## src/rtl/click_rr_arbiter_if.sv

```systemverilog
// -----------------------------------------------------------------------------
// click_rr_arbiter_if
//   Bundle of the 2-phase handshake and status signals around
//   click_rr_arbiter.
//
//   master : environment side. Drives the input requests, their payloads and
//            the shared output acknowledge.
//   slave  : arbiter side. Drives the input acknowledges, the shared output
//            request and payload, and the status outputs.
//
//   Signals
//     in_req     [N_IN]            per-channel 2-phase request
//     in_ack     [N_IN]            per-channel 2-phase acknowledge
//     in_data    [N_IN*DATA_WIDTH] channel i payload at [i*DATA_WIDTH +: DATA_WIDTH]
//     out_req                      shared output 2-phase request
//     out_ack                      shared output 2-phase acknowledge
//     out_data   [DATA_WIDTH]      payload of the granted channel
//     grant_idx  [clog2(N_IN)]     last or current granted channel
//     busy                         a transfer is outstanding on the output
//     xfer_count [16]              completed transfers, wrapping
// -----------------------------------------------------------------------------
interface click_rr_arbiter_if #(
    parameter int N_IN       = 4,
    parameter int DATA_WIDTH = 8
);
    localparam int IDX_W = $clog2(N_IN);

    logic [N_IN-1:0]            in_req;
    logic [N_IN-1:0]            in_ack;
    logic [N_IN*DATA_WIDTH-1:0] in_data;
    logic                       out_req;
    logic                       out_ack;
    logic [DATA_WIDTH-1:0]      out_data;
    logic [IDX_W-1:0]           grant_idx;
    logic                       busy;
    logic [15:0]                xfer_count;

    modport master (
        output in_req, in_data, out_ack,
        input  in_ack, out_req, out_data, grant_idx, busy, xfer_count
    );

    modport slave (
        input  in_req, in_data, out_ack,
        output in_ack, out_req, out_data, grant_idx, busy, xfer_count
    );
endinterface

```

## src/rtl/click_rr_arbiter.sv

```systemverilog
// -----------------------------------------------------------------------------
// click_rr_arbiter
//   Round-robin merge of N_IN 2-phase (transition-signalling) input channels
//   onto one shared 2-phase output. Everything is sampled on clk; the
//   handshake signals must already be synchronous to clk.
//
//   A channel holds a token while in_req[i] != in_ack[i]. In IDLE the first
//   token at or after rr_ptr is granted: its payload is captured, out_req
//   toggles and the FSM waits for out_ack to match out_req. The following
//   edge acknowledges the granted channel, advances rr_ptr past it and
//   returns to IDLE, so each transfer takes at least two clocks.
//
//   Ports
//     clk  : clock, all state updates on the rising edge
//     rst  : synchronous, active-high reset
//     bus  : click_rr_arbiter_if.slave (handshakes, payloads, status)
// -----------------------------------------------------------------------------
module click_rr_arbiter #(
    parameter int              N_IN           = 4,
    parameter int              DATA_WIDTH     = 8,
    parameter logic [N_IN-1:0] PHASE_INIT_IN  = '0,
    parameter logic            PHASE_INIT_OUT = 1'b0
) (
    input  logic               clk,
    input  logic               rst,
    click_rr_arbiter_if.slave  bus
);
    localparam int IDX_W = $clog2(N_IN);

    typedef enum logic {
        IDLE,
        WAIT_ACK
    } state_t;

    state_t                state_q, state_d;
    logic [N_IN-1:0]       in_ack_q, in_ack_d;
    logic                  out_req_q, out_req_d;
    logic [DATA_WIDTH-1:0] out_data_q, out_data_d;
    logic [IDX_W-1:0]      grant_idx_q, grant_idx_d;
    logic [IDX_W-1:0]      rr_ptr_q, rr_ptr_d;
    logic                  busy_q, busy_d;
    logic [15:0]           xfer_count_q, xfer_count_d;

    logic [N_IN-1:0]       tokens;
    logic                  sel_valid;
    logic [IDX_W-1:0]      sel_idx;
    logic [IDX_W-1:0]      cand;
    logic                  out_done;

    assign tokens   = bus.in_req ^ in_ack_q;
    assign out_done = (bus.out_ack == out_req_q);

    // Rotating priority search. Scanning from the far end back towards
    // rr_ptr lets the last hit (the one nearest rr_ptr) win.
    always_comb begin
        // NOTE: every signal written here gets a default first so no path
        // leaves it unassigned; otherwise synthesis infers a latch.
        sel_valid = 1'b0;
        sel_idx   = '0;
        cand      = '0;
        for (int k = N_IN - 1; k >= 0; k--) begin
            cand = IDX_W'((int'(rr_ptr_q) + k) % N_IN);
            if (tokens[cand]) begin
                sel_valid = 1'b1;
                sel_idx   = cand;
            end
        end
    end

    // State register. The payload register carries no storage array, so
    // every register, out_data included, gets a defined reset value.
    always_ff @(posedge clk) begin
        // NOTE: sequential state uses non-blocking assignments so every
        // register samples its pre-edge inputs regardless of statement order.
        if (rst) begin
            state_q      <= IDLE;
            in_ack_q     <= PHASE_INIT_IN;
            out_req_q    <= PHASE_INIT_OUT;
            out_data_q   <= '0;
            grant_idx_q  <= '0;
            rr_ptr_q     <= '0;
            busy_q       <= 1'b0;
            xfer_count_q <= '0;
        end else begin
            state_q      <= state_d;
            in_ack_q     <= in_ack_d;
            out_req_q    <= out_req_d;
            out_data_q   <= out_data_d;
            grant_idx_q  <= grant_idx_d;
            rr_ptr_q     <= rr_ptr_d;
            busy_q       <= busy_d;
            xfer_count_q <= xfer_count_d;
        end
    end

    // Next-state logic. out_ack activity in IDLE is ignored, and the
    // completion edge always lands in IDLE, so a new grant can only happen
    // one edge later.
    always_comb begin
        state_d = state_q;
        unique case (state_q)
            IDLE:     if (sel_valid) state_d = WAIT_ACK;
            WAIT_ACK: if (out_done)  state_d = IDLE;
        endcase
    end

    // Output/datapath logic. Inputs are not looked at in WAIT_ACK, which
    // keeps out_data and grant_idx frozen until the transfer completes.
    always_comb begin
        in_ack_d     = in_ack_q;
        out_req_d    = out_req_q;
        out_data_d   = out_data_q;
        grant_idx_d  = grant_idx_q;
        rr_ptr_d     = rr_ptr_q;
        busy_d       = busy_q;
        xfer_count_d = xfer_count_q;
        unique case (state_q)
            IDLE: begin
                if (sel_valid) begin
                    out_data_d  = bus.in_data[sel_idx*DATA_WIDTH +: DATA_WIDTH];
                    grant_idx_d = sel_idx;
                    out_req_d   = ~out_req_q;
                    busy_d      = 1'b1;
                end
            end
            WAIT_ACK: begin
                if (out_done) begin
                    in_ack_d     = in_ack_q ^ (N_IN'(1) << grant_idx_q);
                    rr_ptr_d     = (grant_idx_q == IDX_W'(N_IN - 1)) ? '0
                                                                     : grant_idx_q + 1'b1;
                    busy_d       = 1'b0;
                    xfer_count_d = xfer_count_q + 16'd1;
                end
            end
        endcase
    end

    assign bus.in_ack     = in_ack_q;
    assign bus.out_req    = out_req_q;
    assign bus.out_data   = out_data_q;
    assign bus.grant_idx  = grant_idx_q;
    assign bus.busy       = busy_q;
    assign bus.xfer_count = xfer_count_q;
endmodule
```

## src/flat_wrapper.sv

```systemverilog
// flat-port wrapper written by rule: the top's interface ports become plain ports
module click_rr_arbiter_flat 
#(
    parameter int              N_IN           = 4,
    parameter int              DATA_WIDTH     = 8,
    parameter logic [N_IN-1:0] PHASE_INIT_IN  = '0,
    parameter logic            PHASE_INIT_OUT = 1'b0
)
  (clk, rst, bus_in_req, bus_in_data, bus_out_ack, bus_in_ack, bus_out_req, bus_out_data, bus_grant_idx, bus_busy, bus_xfer_count);
  click_rr_arbiter_if #(.N_IN(N_IN), .DATA_WIDTH(DATA_WIDTH)) bus_i ();
  input  logic clk;
  input  logic rst;
  input wire logic [$bits(bus_i.in_req)-1:0] bus_in_req;
  input wire logic [$bits(bus_i.in_data)-1:0] bus_in_data;
  input wire logic [$bits(bus_i.out_ack)-1:0] bus_out_ack;
  output wire logic [$bits(bus_i.in_ack)-1:0] bus_in_ack;
  output wire logic [$bits(bus_i.out_req)-1:0] bus_out_req;
  output wire logic [$bits(bus_i.out_data)-1:0] bus_out_data;
  output wire logic [$bits(bus_i.grant_idx)-1:0] bus_grant_idx;
  output wire logic [$bits(bus_i.busy)-1:0] bus_busy;
  output wire logic [$bits(bus_i.xfer_count)-1:0] bus_xfer_count;
  assign bus_i.in_req = bus_in_req;
  assign bus_i.in_data = bus_in_data;
  assign bus_i.out_ack = bus_out_ack;
  assign bus_in_ack = bus_i.in_ack;
  assign bus_out_req = bus_i.out_req;
  assign bus_out_data = bus_i.out_data;
  assign bus_grant_idx = bus_i.grant_idx;
  assign bus_busy = bus_i.busy;
  assign bus_xfer_count = bus_i.xfer_count;
  click_rr_arbiter #(.N_IN(N_IN), .DATA_WIDTH(DATA_WIDTH), .PHASE_INIT_IN(PHASE_INIT_IN), .PHASE_INIT_OUT(PHASE_INIT_OUT)) u_core (.clk(clk), .rst(rst), .bus(bus_i));
endmodule
```

## config.mk

```make
export PLATFORM = asap7
export DESIGN_NAME = click_rr_arbiter_flat
export DESIGN_NICKNAME = d
export VERILOG_FILES = /design/src/rtl/click_rr_arbiter_if.sv /design/src/rtl/click_rr_arbiter.sv /design/src/flat_wrapper.sv
export SDC_FILE = /design/constraint.sdc
export NUM_CORES = 1
export LEC_CHECK = 0
export ABC_CLOCK_PERIOD_IN_PS = 280
export BUFFER_PORTS_ARGS = -buffer_cell BUFx2_ASAP7_75t_R
export CORE_MARGIN = 0.75
export CORE_UTILIZATION = 45
export CORNER = BC
export DETAILED_ROUTE_END_ITERATION = 10
export PLACE_DENSITY = 0.76
export REMOVE_ABC_BUFFERS = 1
export SETUP_SLACK_MARGIN = 10.0
export SYNTH_ARGS = -nofsm -noshare
export SYNTH_HDL_FRONTEND = slang
export SYNTH_SLANG_ARGS = --single-unit
```

## constraint.sdc

```tcl
# times in ps, capacitances in fF
create_clock -name clk -period 280 [get_ports clk]
set_input_delay 84 -clock clk [delete_from_list [all_inputs] [get_ports clk]]
set_output_delay 84 -clock clk [all_outputs]
set_load 1 [all_outputs]
```

==> out/qor.log, run 1 <==
[synthesis] Cells after Synth 238
[timing] Slew Viols, Final 0
[timing] Fmax achieved 4490 MHz
[clock_tree] maximum count of clock buffers along a single path 2
[timing] unrepaired setup endpoints after global routing no
[finish] Ant. Diodes 0
[worst_setup_path] Required @ worst endpoint 311 ps
[synthesis] Post-Syn Area 29.5 sq um
[routing] number of vias after detailed routing 2257
[timing] slew at the pin closest to its max-slew limit 67.3 ps
[worst_setup_path] number of cell instances on the worst register-to-register path 6
[timing] final critical-path required period 223 ps
[die] I/O pin count 71
[routing] final antenna-violating net count 0
[synthesis] register bit count reported by yosys 35
[routing] routed wire length 546 um
[timing] smallest setup slack after layout 57.2 ps
[timing] clock skew after layout 3.73 ps
[global_routing] pin count of the biggest net entering global routing 24
[routing] Iter 0 DRT Violations 50
[timing] Worst slew margin 79.0%
[power_and_ir_drop] leakage power 22.8 nW
[finish] Area Overhead vs Synth 25.4%
[clock_tree] hold bufs inserted after CTS 0
[clock_tree] clock tree root driver cell BUFx2_ASAP7_75t_R
[power_and_ir_drop] Max rail drop VDD 0.00366 V
[worst_setup_path] Critical Path Fanout Max 4
[worst_hold_path] source of the worst hold timing path u_core.bus.out_data[3]
[placement] detailed placer's ending HPWL 434 um
[worst_setup_path] endpoint of the most critical register-to-register path u_core.bus.xfer_count[10]
[clock_tree] count of H-tree levels built during CTS 2
[clock_tree] setup repair bufs after CTS 0
[power_and_ir_drop] Final Total Pwr 0.573 mW
[finish] fraction of final layout cells with drive strength greater than 1 43.3%
[worst_setup_path] Slowest Stage Delay on Critical Path 42 ps
[worst_hold_path] worst-case hold path end point u_core.bus.out_data[3]
[worst_setup_path] kind of start point of the critical path input port
[clock_tree] Clk Latency, worst-skew pair 39 ps
[status] status completed
[finish] nets@finish 352
[clock_tree] CTS Buf Count 5
[power_and_ir_drop] Power Density 15500 nW/um^2
[worst_setup_path] type of the setup path with the least slack input port to register
[timing] Setup Viol. Count Final 0
[die] Die Height 9.60 um
[global_routing] total global-route track usage 7.93%
[die] starting density of the core 46.9%
[global_routing] sum of overflow across all layers after global routing 0
[timing] setup tns final 0 ps
[routing] post-detailed-route via-to-cell ratio 6.07
[synthesis] synthesis warning total 1
[synthesis] count of unique library cells instantiated by Yosys 29
[die] Die Area 92.2 sq um
[worst_hold_path] Tightest Hold Check Type register to register
[timing] Fin. Hold Viols 0
[routing] Wirelength per Cell 1.47 um
[routing] number of DRC violations after detailed routing 0
[clock_tree] total clock sinks 35
[placement] GPL Wtd Cong 0.512
[worst_setup_path] dominant cell type by count on the critical path OR5x1_ASAP7_75t_R
[global_routing] wire length of the first global-routing pass 930 um
[worst_setup_path] arrival time worst endpoint 254 ps
[die] Placement Rows 29
[worst_hold_path] hold path depth 2
[placement] total of buffers placed on input and output ports 70
[clock_tree] post-cts sizing count 0
[worst_setup_path] critical path cell sequence BUFx2 > XNOR2x1 > OR5x1 > OR3x2 > OR5x1 > OAI21x1 > AND3x2
[worst_setup_path] setup slack of the most critical reg-to-reg path 60 ps
[placement] worst setup slack before clock tree synthesis 10.7 ps
[global_routing] vias in the first global route 2246
[worst_setup_path] startpoint of the worst register-to-register path u_core.bus.out_req
[timing] fraction of the cycle the final worst path needs 79.6%
[worst_setup_path] Slowest cell on crit path OR5x1_ASAP7_75t_R
[die] core region area 63.0 sq um
[synthesis] register area share after synthesis 34.6%
[die] width of the die 9.60 um
[run] Max-cap violations 0
[clock_tree] clock-pin slew of the registers on the worst-case setup and hold paths 23 ps
[routing] count of TritonRoute iterations in the first routing pass 4
[worst_setup_path] endpoint class of the critical path register
[synthesis] mean area per synthesized cell 0.124 sq um
[clock_tree] CTS tree done
-- cell type report --
class	instances	area, sq um
fill	376	26.0
clock buffer	6	0.437
timing repair buffer	81	6.18
tap	58	1.69
inverter	42	1.84
clock inverter	2	0.146
multi-input combinational	148	16.5
sequential	35	10.2
-- worst max path at each step --
stage | start | end | cells after the start | slack, ps
2_1_floorplan | bus_in_req[3] | u_core.bus.out_data[6] | 6 | -2
3_3_place_gp | bus_out_ack | u_core.bus.xfer_count[10] | 7 | 11
3_5_place_dp | bus_out_ack | u_core.bus.xfer_count[10] | 7 | 11
4_1_cts | bus_out_ack | u_core.bus.xfer_count[10] | 7 | 58
5_1_grt | u_core.bus.out_req | u_core.bus.xfer_count[10] | 6 | 54
6_report | bus_out_ack | u_core.bus.xfer_count[10] | 7 | 57
-- worst max-delay path, delay by kind of cell --
family | cells | cell delay (ps)
buffers and inverters | 1 | 12
and+or+nand+nor | 4 | 130
xor gates and xnor gates | 1 | 16
AOI/OAI and AO/OA | 1 | 11
-- per-stage QoR --
step | hold WS, ps | utilization, % | instances | area, sq um
after floorplan | 41.7 | - | 225 | 28.6
after global placement | 43.0 | 57.8 | 364 | 36.4
after detailed placement | 42.9 | 57.8 | 364 | 36.4
after CTS | 44.2 | 58.8 | 372 | 37.0
after global routing | 45.6 | 58.8 | 372 | 37.0
final | 44.1 | 58.8 | 372 | 37.0
-- cells in the mapped netlist --
cell / n / area share, %
OR3x4_ASAP7_75t_R: 1 / 0.44
XNOR2x1_ASAP7_75t_R: 3 / 1.8
OR4x1_ASAP7_75t_R: 5 / 1.7
NAND2x1_ASAP7_75t_R: 16 / 4.7
AOI211x1_ASAP7_75t_R: 5 / 3.0
BUFx3_ASAP7_75t_R: 1 / 0.30
NOR2x1_ASAP7_75t_R: 1 / 0.30
AND2x2_ASAP7_75t_R: 13 / 3.9
OR3x1_ASAP7_75t_R: 15 / 4.4
AND3x1_ASAP7_75t_R: 9 / 2.7
OAI21x1_ASAP7_75t_R: 11 / 4.3
AO221x1_ASAP7_75t_R: 5 / 2.5
OA222x2_ASAP7_75t_R: 1 / 0.59
AO22x1_ASAP7_75t_R: 1 / 0.44
OR2x2_ASAP7_75t_R: 2 / 0.59
AO21x1_ASAP7_75t_R: 9 / 2.7
BUFx2_ASAP7_75t_R: 12 / 3.0
AND4x1_ASAP7_75t_R: 10 / 3.5
AOI21x1_ASAP7_75t_R: 8 / 3.2
NAND3x1_ASAP7_75t_R: 1 / 0.54
DFFHQNx1_ASAP7_75t_R: 35 / 35
XNOR2x2_ASAP7_75t_R: 13 / 7.1
OA21x2_ASAP7_75t_R: 6 / 2.1
OA211x2_ASAP7_75t_R: 5 / 2.0
OR5x1_ASAP7_75t_R: 2 / 0.79
XOR2x2_ASAP7_75t_R: 4 / 2.2
OR3x2_ASAP7_75t_R: 1 / 0.35
AND3x2_ASAP7_75t_R: 1 / 0.35
INVx1_ASAP7_75t_R: 42 / 6.2
-- cells in the final DEF, fill, tap and decap left out, drive strengths merged --
cell type and n:
OA21 6, AO221 5, OR3 17, OAI21 11
AND3 10, AO22 1, OR4 5, BUF 87
AND2 13, AOI211 5, OA222 1, INV 44
OR2 2, AOI21 8, NAND2 16, DFFHQN 35
NAND3 1, OA211 5, NOR2 1, XOR2 4
AO21 9, OR5 2, AND4 10, XNOR2 16
-- registers in the layout, summed over array words and instances (netlist names) --
signal	flops
u_core.bus.busy	1
u_core.bus.grant_idx	2
u_core.state_q	1
u_core.rr_ptr_q	2
u_core.bus.xfer_count	16
u_core.bus.out_data	8
u_core.bus.in_ack	4
u_core.bus.out_req	1
-- logic make-up after synthesis --
group	Yosys count	synth area share [%]
buffers and inverters	55	9.48
flip-flops	35	34.6
XOR/XNOR	20	11.0
AND/OR/NAND/NOR	77	24.2
AO/OA/AOI/OAI	51	20.7
-- power breakdown --
group | switching [mW] | internal, mW | leakage, nW
Combinational | 0.109 | 0.124 | 16.7
Clock | 0.0669 | 0.0326 | 0.359
Sequential | 0.0180 | 0.222 | 5.70
-- layer usage --
layer | GRT usage [%] | up-vias | routed length, um | share of wire (%)
M1 | - | 942 | - | -
M2 | 16.3 | 1160 | 205 | 38
M3 | 15.5 | 125 | 253 | 46
M4 | 4.80 | 30 | 62 | 11
M5 | 2.29 | 0 | 24 | 4.4
M6 | 0 | 0 | 0 | 0
M7 | 0 | - | 0 | 0
No activity file was read; power rests on OpenSTA's default activity.
==> run 2: changes to the inputs <==
ABC_CLOCK_PERIOD_IN_PS = 189   (was 280)
PLACE_DENSITY = 0.79   (was 0.76)
clock period = 189 ps   (was 280 ps; I/O delays follow)
==> out/qor.log, run 2 (synthesis gave the netlist of run 1 again) <==
[placement] worst setup slack before clock tree synthesis -53.7 ps [-64.4 ps]
[routing] post-detailed-route via-to-cell ratio 6.01 [-0.91%]
[global_routing] vias in the first global route 2460 [+9.5%]
[finish] flip-flop and latch area 10.2 sq um [+0.14%]
[timing] Fmax achieved 4960 MHz
[run] Max-cap violations 0 [unchanged]
[timing] Worst slew margin 87.3% [+8.3 points]
[timing] setup tns final -113 ps [-113 ps]
[routing] final antenna-violating net count 0 [unchanged]
[global_routing] GR Layer Usage M3 18.1% [+2.7 points]
[placement] total of buffers placed on input and output ports 70 [unchanged]
[worst_setup_path] Required @ worst endpoint 218 ps [-94 ps]
[timing] clock skew after layout 4.10 ps [+0.372 ps]
[global_routing] total global-route track usage 8.39% [+0.46 points]
[power_and_ir_drop] leakage power 30.5 nW [+34%]
[global_routing] pin count of the biggest net entering global routing 15 [-38%]
[clock_tree] clock tree root driver cell BUFx2_ASAP7_75t_R
[clock_tree] hold bufs inserted after CTS 0 [unchanged]
[timing] unrepaired setup endpoints after global routing yes
[timing] Setup Viol. Count Final 14 [+14]
[placement] GPL Wtd Cong 0.548 [+7.0%]
[clock_tree] clock-pin slew of the registers on the worst-case setup and hold paths 27 ps [+4 ps]
[die] starting density of the core 46.9% [unchanged]
[finish] Finished Layout Cells 414 [+11%]
[global_routing] wire length of the first global-routing pass 1000 um [+7.6%]
[routing] count of TritonRoute iterations in the first routing pass 4 [unchanged]
[die] I/O pin count 71 [unchanged]
[timing] slew at the pin closest to its max-slew limit 40.6 ps [-26.7 ps]
[clock_tree] count of H-tree levels built during CTS 2 [unchanged]
[finish] nets@finish 394 [+12%]
[finish] fill cell instance count of the final layout 346 [-8.0%]
[die] Die Height 9.60 um [unchanged]
[global_routing] M2 track demand over resource in global routing 16.5% [+0.28 points]
[clock_tree] CTS tree done
[routing] Iter 0 DRT Violations 30 [-40%]
[power_and_ir_drop] Max rail drop VDD 0.00555 V [+52%]
[timing] Slew Viols, Final 0 [unchanged]
[timing] smallest setup slack after layout -12.4 ps [-69.6 ps]
[finish] area used by multi-input combinational logic 16.7 sq um [+1.3%]
[finish] max FFs per register 16 [unchanged]
[status] status finished, violations left
[clock_tree] maximum count of clock buffers along a single path 2 [unchanged]
[finish] Ant. Diodes 0 [unchanged]
[placement] placed instance count 388 [+6.6%]
[die] width of the die 9.60 um [unchanged]
[die] Placement Rows 29 [unchanged]
[die] core region area 63.0 sq um [unchanged]
[routing] routed wire length 604 um [+11%]
[worst_setup_path] endpoint class of the critical path register
[finish] fraction of final layout cells with drive strength greater than 1 52.5% [+9.2 points]
[global_routing] busiest layer in global routing M3
[timing] fraction of the cycle the final worst path needs 107%
[timing] final critical-path required period 201 ps
[worst_setup_path] kind of start point of the critical path register
[worst_setup_path] type of the setup path with the least slack register to register
[clock_tree] CTS Buf Count 5 [unchanged]
[timing] Fin. Hold Viols 0 [unchanged]
[global_routing] sum of overflow across all layers after global routing 0 [unchanged]
[die] Die Area 92.2 sq um [unchanged]
[status] failing checks setup timing
[finish] Area Overhead vs Synth 43.7%
[routing] number of vias after detailed routing 2489 [+10%]
[clock_tree] total clock sinks 35 [unchanged]
[global_routing] M4 Resource Use GR 4.20% [-0.59 points]
[worst_setup_path] Critical Path Fanout Max 3 [-1]
[worst_hold_path] Tightest Hold Check Type input port to register
[finish] most common library cell in the layout ignoring fill and taps BUFx2_ASAP7_75t_R
[worst_setup_path] arrival time worst endpoint 230 ps [-24 ps]
[finish] top library cells by usage in the layout, fill and taps aside BUFx2_ASAP7_75t_R (71), BUFx3_ASAP7_75t_R (45), INVx1_ASAP7_75t_R (35), DFFHQNx1_ASAP7_75t_R (34), NAND2x1_ASAP7_75t_R (16)
[routing] Wirelength per Cell 1.46 um [-0.60%]
[clock_tree] Clk Latency, worst-skew pair 40 ps [about the same]
[power_and_ir_drop] Power Density 25900 nW/um^2 [+67%]
[placement] detailed placer's ending HPWL 476 um [+9.7%]
[routing] number of DRC violations after detailed routing 0 [unchanged]
## run 2: cell types whose count changed in the layout (fill, tap and decap cells not counted)
cell and delta:
BUFx3_ASAP7_75t_R +36, BUFx6f_ASAP7_75t_R +9, INVx1_ASAP7_75t_R -7, INVx2_ASAP7_75t_R +6, BUFx2_ASAP7_75t_R -5, AND2x4_ASAP7_75t_R +2
BUFx24_ASAP7_75t_R +2, AND2x2_ASAP7_75t_R -1, AO22x1_ASAP7_75t_R -1, AO22x2_ASAP7_75t_R +1, BUFx12_ASAP7_75t_R +1, DFFHQNx1_ASAP7_75t_R -1
DFFHQNx2_ASAP7_75t_R +1, INVx3_ASAP7_75t_R -1
## run 2: layout make-up
| cell class | count | area share (%) |
|---|---|---|
| multi-input cells | 149 | 39.5 |
| flip-flops and latches | 35 | 24.1 |
| clock buffers | 8 | 3.47 |
| repair buffers | 122 | 24.4 |
| well taps | 58 | 3.99 |
| inverters | 42 | 4.60 |
## run 2: power by group
| group | leakage (nW) | switching, mW | internal, mW |
|---|---|---|---|
| logic | 23.4 | 0.184 | 0.244 |
| clock network | 1.36 | 0.106 | 0.212 |
| registers | 5.74 | 0.0225 | 0.330 |
## run 2: metal layers
| layer | vias to the layer above | wire length, um |
|---|---|---|
| M4 | 30 | 63 |
| M7 | - | 0 |
| M2 | 1281 | 217 |
| M1 | 1027 | - |
| M3 | 151 | 305 |
| M6 | 0 | 0 |
| M5 | 0 | 17 |
## run 2: stage by stage
step	power, mW	instance area (sq um)	hold slack (ps)	util (%)
6_report	1.10	42.4	33.8	67.3
3_5_place_dp	0.759	38.9	43.3	61.7
5_1_grt	1.13	42.4	32.2	67.3
2_1_floorplan	0.622	28.6	41.7	-
4_1_cts	1.09	41.4	32.6	65.7
3_3_place_gp	0.757	38.9	42.9	61.7
## run 2: repair_timing
action | in CTS | in global routing
setup endpoints to repair | 26 | 34
pin swaps | 11 | 2
setup buffers | 7 | 9
gates cloned | 2 | 0
gates resized for setup | 9 | 14
## run 2: critical path, stage by stage (launching register included)
cell and delay (ps):
DFFHQNx1_ASAP7_75t_R 48, XNOR2x2_ASAP7_75t_R 30, OR4x1_ASAP7_75t_R 33, BUFx3_ASAP7_75t_R 19
AND3x1_ASAP7_75t_R 15, OA21x2_ASAP7_75t_R 14, AO221x1_ASAP7_75t_R 23, AOI21x1_ASAP7_75t_R 8
## run 2: final timing paths
check	endpoint	cells past startpoint	from	slack [ps]
max reg2reg	u_core.bus.out_data[5]	7	u_core.bus.in_ack[3]	-12
min	u_core.bus.out_data[7]	2	rst	34
min reg2reg	u_core.bus.out_data[0]	2	u_core.bus.out_data[0]	44
max	u_core.bus.out_data[5]	7	u_core.bus.in_ack[3]	-12
==> run 3: changes to the inputs <==
CORE_MARGIN = 0.5   (was 0.75)
CTS_CLUSTER_SIZE = 28   (was default)
==> out/qor.log, run 3 (synthesis gave the netlist of run 1 again) <==
[global_routing] sum of overflow across all layers after global routing 0 [unchanged]
[die] Placement Rows 29 [unchanged]
[worst_setup_path] Critical Path Fanout Max 4 [+1]
[clock_tree] Clk Latency, worst-skew pair 37 ps [-2 ps]
[timing] clock skew after layout 2.54 ps [-1.56 ps]
[timing] setup tns final -112 ps [+0.708 ps]
[timing] Setup Viol. Count Final 15 [+1]
[worst_setup_path] setup slack of the most critical reg-to-reg path -13 ps [about the same]
[finish] most common library cell in the layout ignoring fill and taps BUFx2_ASAP7_75t_R
[worst_setup_path] number of cell instances on the worst register-to-register path 6 [-1]
[die] width of the die 9.10 um [-5.2%]
[worst_setup_path] endpoint class of the critical path register
[worst_hold_path] hold path depth 3 [+1]
[finish] nets@finish 393 [-0.25%]
[worst_setup_path] dominant cell type by count on the critical path OR5x1_ASAP7_75t_R
[power_and_ir_drop] Power Density 22900 nW/um^2 [-12%]
[clock_tree] total clock sinks 35 [unchanged]
[power_and_ir_drop] leakage power 28.9 nW [-5.1%]
[routing] post-detailed-route via-to-cell ratio 6.00 [-0.16%]
[die] I/O pin count 71 [unchanged]
[routing] Wirelength per Cell 1.45 um [-0.42%]
[finish] top library cells by usage in the layout, fill and taps aside BUFx2_ASAP7_75t_R (75), BUFx3_ASAP7_75t_R (42), INVx1_ASAP7_75t_R (39), DFFHQNx1_ASAP7_75t_R (35)
[finish] final core occ 65.8% [-1.5 points]
[clock_tree] clock-pin slew of the registers on the worst-case setup and hold paths 25 ps [-2 ps]
[power_and_ir_drop] Max rail drop VDD 0.00444 V [-20%]
[die] core region area 63.0 sq um [unchanged]
[timing] Fmax achieved 4960 MHz [about the same]
[routing] final antenna-violating net count 0 [unchanged]
[run] Max-cap violations 0 [unchanged]
[worst_hold_path] Tightest Hold Check Type input port to register
[placement] detailed placer's ending HPWL 454 um [-4.6%]
[clock_tree] clock tree root driver cell BUFx2_ASAP7_75t_R
[global_routing] total global-route track usage 9.17% [+0.78 points]
[global_routing] wire length of the first global-routing pass 956 um [-4.5%]
[finish] Area Overhead vs Synth 40.5%
[routing] number of vias after detailed routing 2479 [-0.40%]
[finish] Ant. Diodes 0 [unchanged]
[placement] GPL Wtd Cong 0.524 [-4.4%]
[clock_tree] CTS tree done
[timing] fraction of the cycle the final worst path needs 107% [about the same]
[die] Die Height 9.10 um [-5.2%]
[routing] routed wire length 600 um [-0.66%]
[routing] count of TritonRoute iterations in the first routing pass 2 [-2]
[global_routing] pin count of the biggest net entering global routing 15 [unchanged]
[worst_setup_path] endpoint of the most critical register-to-register path u_core.bus.xfer_count[10]
[die] Die Area 82.8 sq um [-10%]
[worst_setup_path] Required @ worst endpoint 219 ps [+2 ps]
[worst_setup_path] arrival time worst endpoint 232 ps [+2 ps]
[timing] slew at the pin closest to its max-slew limit 41.4 ps [+0.795 ps]
[global_routing] vias in the first global route 2379 [-3.3%]
[worst_setup_path] Critical Path Start u_core.bus.out_req
[finish] fill cell instance count of the final layout 369 [+6.6%]
[finish] fraction of final layout cells with drive strength greater than 1 51.5% [-0.98 points]
[worst_setup_path] end of the critical path u_core.bus.xfer_count[10]
[worst_setup_path] Slowest cell on crit path DFFHQNx1_ASAP7_75t_R
[finish] max FFs per register 16 [unchanged]
[timing] Slew Viols, Final 0 [unchanged]
[timing] unrepaired setup endpoints after global routing yes
[status] status finished, violations left
[routing] Iter 0 DRT Violations 43 [+43%]
[clock_tree] count of H-tree levels built during CTS 2 [unchanged]
[die] starting density of the core 46.9% [unchanged]
[timing] Fin. Hold Viols 0 [unchanged]
[worst_setup_path] critical path cell sequence XNOR2x1 > OR5x1 > OR3x2 > OR5x1 > OAI21x1 > AND3x2
[worst_setup_path] kind of start point of the critical path register
[status] failing checks setup timing
[worst_setup_path] startpoint of the worst register-to-register path u_core.bus.out_req
[routing] number of DRC violations after detailed routing 0 [unchanged]
[placement] total of buffers placed on input and output ports 70 [unchanged]
[worst_setup_path] type of the setup path with the least slack register to register
[clock_tree] maximum count of clock buffers along a single path 2 [unchanged]
[timing] smallest setup slack after layout -12.5 ps [-0.121 ps]
[worst_setup_path] Slowest Stage Delay on Critical Path 45 ps [-3 ps]
[timing] Worst slew margin 87.0% [-0.25 points]
[timing] final critical-path required period 202 ps [+0.121 ps]
[clock_tree] CTS Buf Count 5 [unchanged]
-- run 3: how the worst min path moves through the flow --
stage	slack, ps	from	endpoint
after floorplan	42	u_core.bus.out_data[0]	u_core.bus.out_data[0]
after global placement	43	u_core.bus.out_data[3]	u_core.bus.out_data[3]
after detailed placement	43	u_core.bus.out_data[2]	u_core.bus.out_data[2]
after CTS	41	rst	u_core.bus.out_data[7]
after global routing	41	rst	u_core.bus.out_data[7]
final	42	rst	u_core.bus.out_data[5]
-- run 3: worst max-delay path, delay by kind of cell (launching register included) --
family	cells	cell delay (ps)
flip-flops	1	45
AND/OR/NAND/NOR	4	118
XOR/XNOR	1	20
AO/OA/AOI/OAI	1	11
-- run 3: metrics by stage --
step / power [mW] / setup WS, ps / cells / instance area [sq um] / hold WS (ps)
after floorplan: 0.622 / -65.5 / 225 / 28.6 / 41.7
final: 0.950 / -12.5 / 413 / 41.5 / 42.1
after CTS: 0.939 / -12.1 / 407 / 40.7 / 41.3
after global routing: 0.979 / -17.5 / 413 / 41.5 / 41.2
after global placement: 0.748 / -51.7 / 388 / 38.8 / 42.8
after detailed placement: 0.751 / -52.9 / 388 / 38.8 / 42.9
-- run 3: area by class of cell --
| cell class | count | area [sq um] | share of cell area (%) |
|---|---|---|---|
| multi-input combinational | 149 | 16.9 | 40.6 |
| tap | 58 | 1.69 | 4.08 |
| inverter | 42 | 1.90 | 4.57 |
| timing repair buffer | 121 | 10.2 | 24.5 |
| clock buffer | 8 | 0.671 | 1.62 |
| sequential | 35 | 10.2 | 24.6 |
-- run 3: per-layer routing --
metal / GRT usage, % / vias to the layer above / wire length (um)
M1: - / 1025 / -
M3: 19.9 / 163 / 309
M5: 2.47 / 0 / 20
M4: 3.45 / 36 / 58
M2: 18.4 / 1255 / 211
M7: 0 / - / 0
M6: 0 / 0 / 0
-- run 3: power by group --
part           switching [mW]  internal [mW]
clock                  0.0933         0.0677
combinational           0.187          0.251
sequential             0.0220          0.329
-- run 3: what timing repair did --
item | 4_1_cts | 5_1_grt
setup buffers | 7 | 7
resized for setup | 10 | 9
cloned | 4 | 0
pin swaps | 15 | 9
endpoints found under the setup margin | 23 | 27
hold buffers | 0 | 0
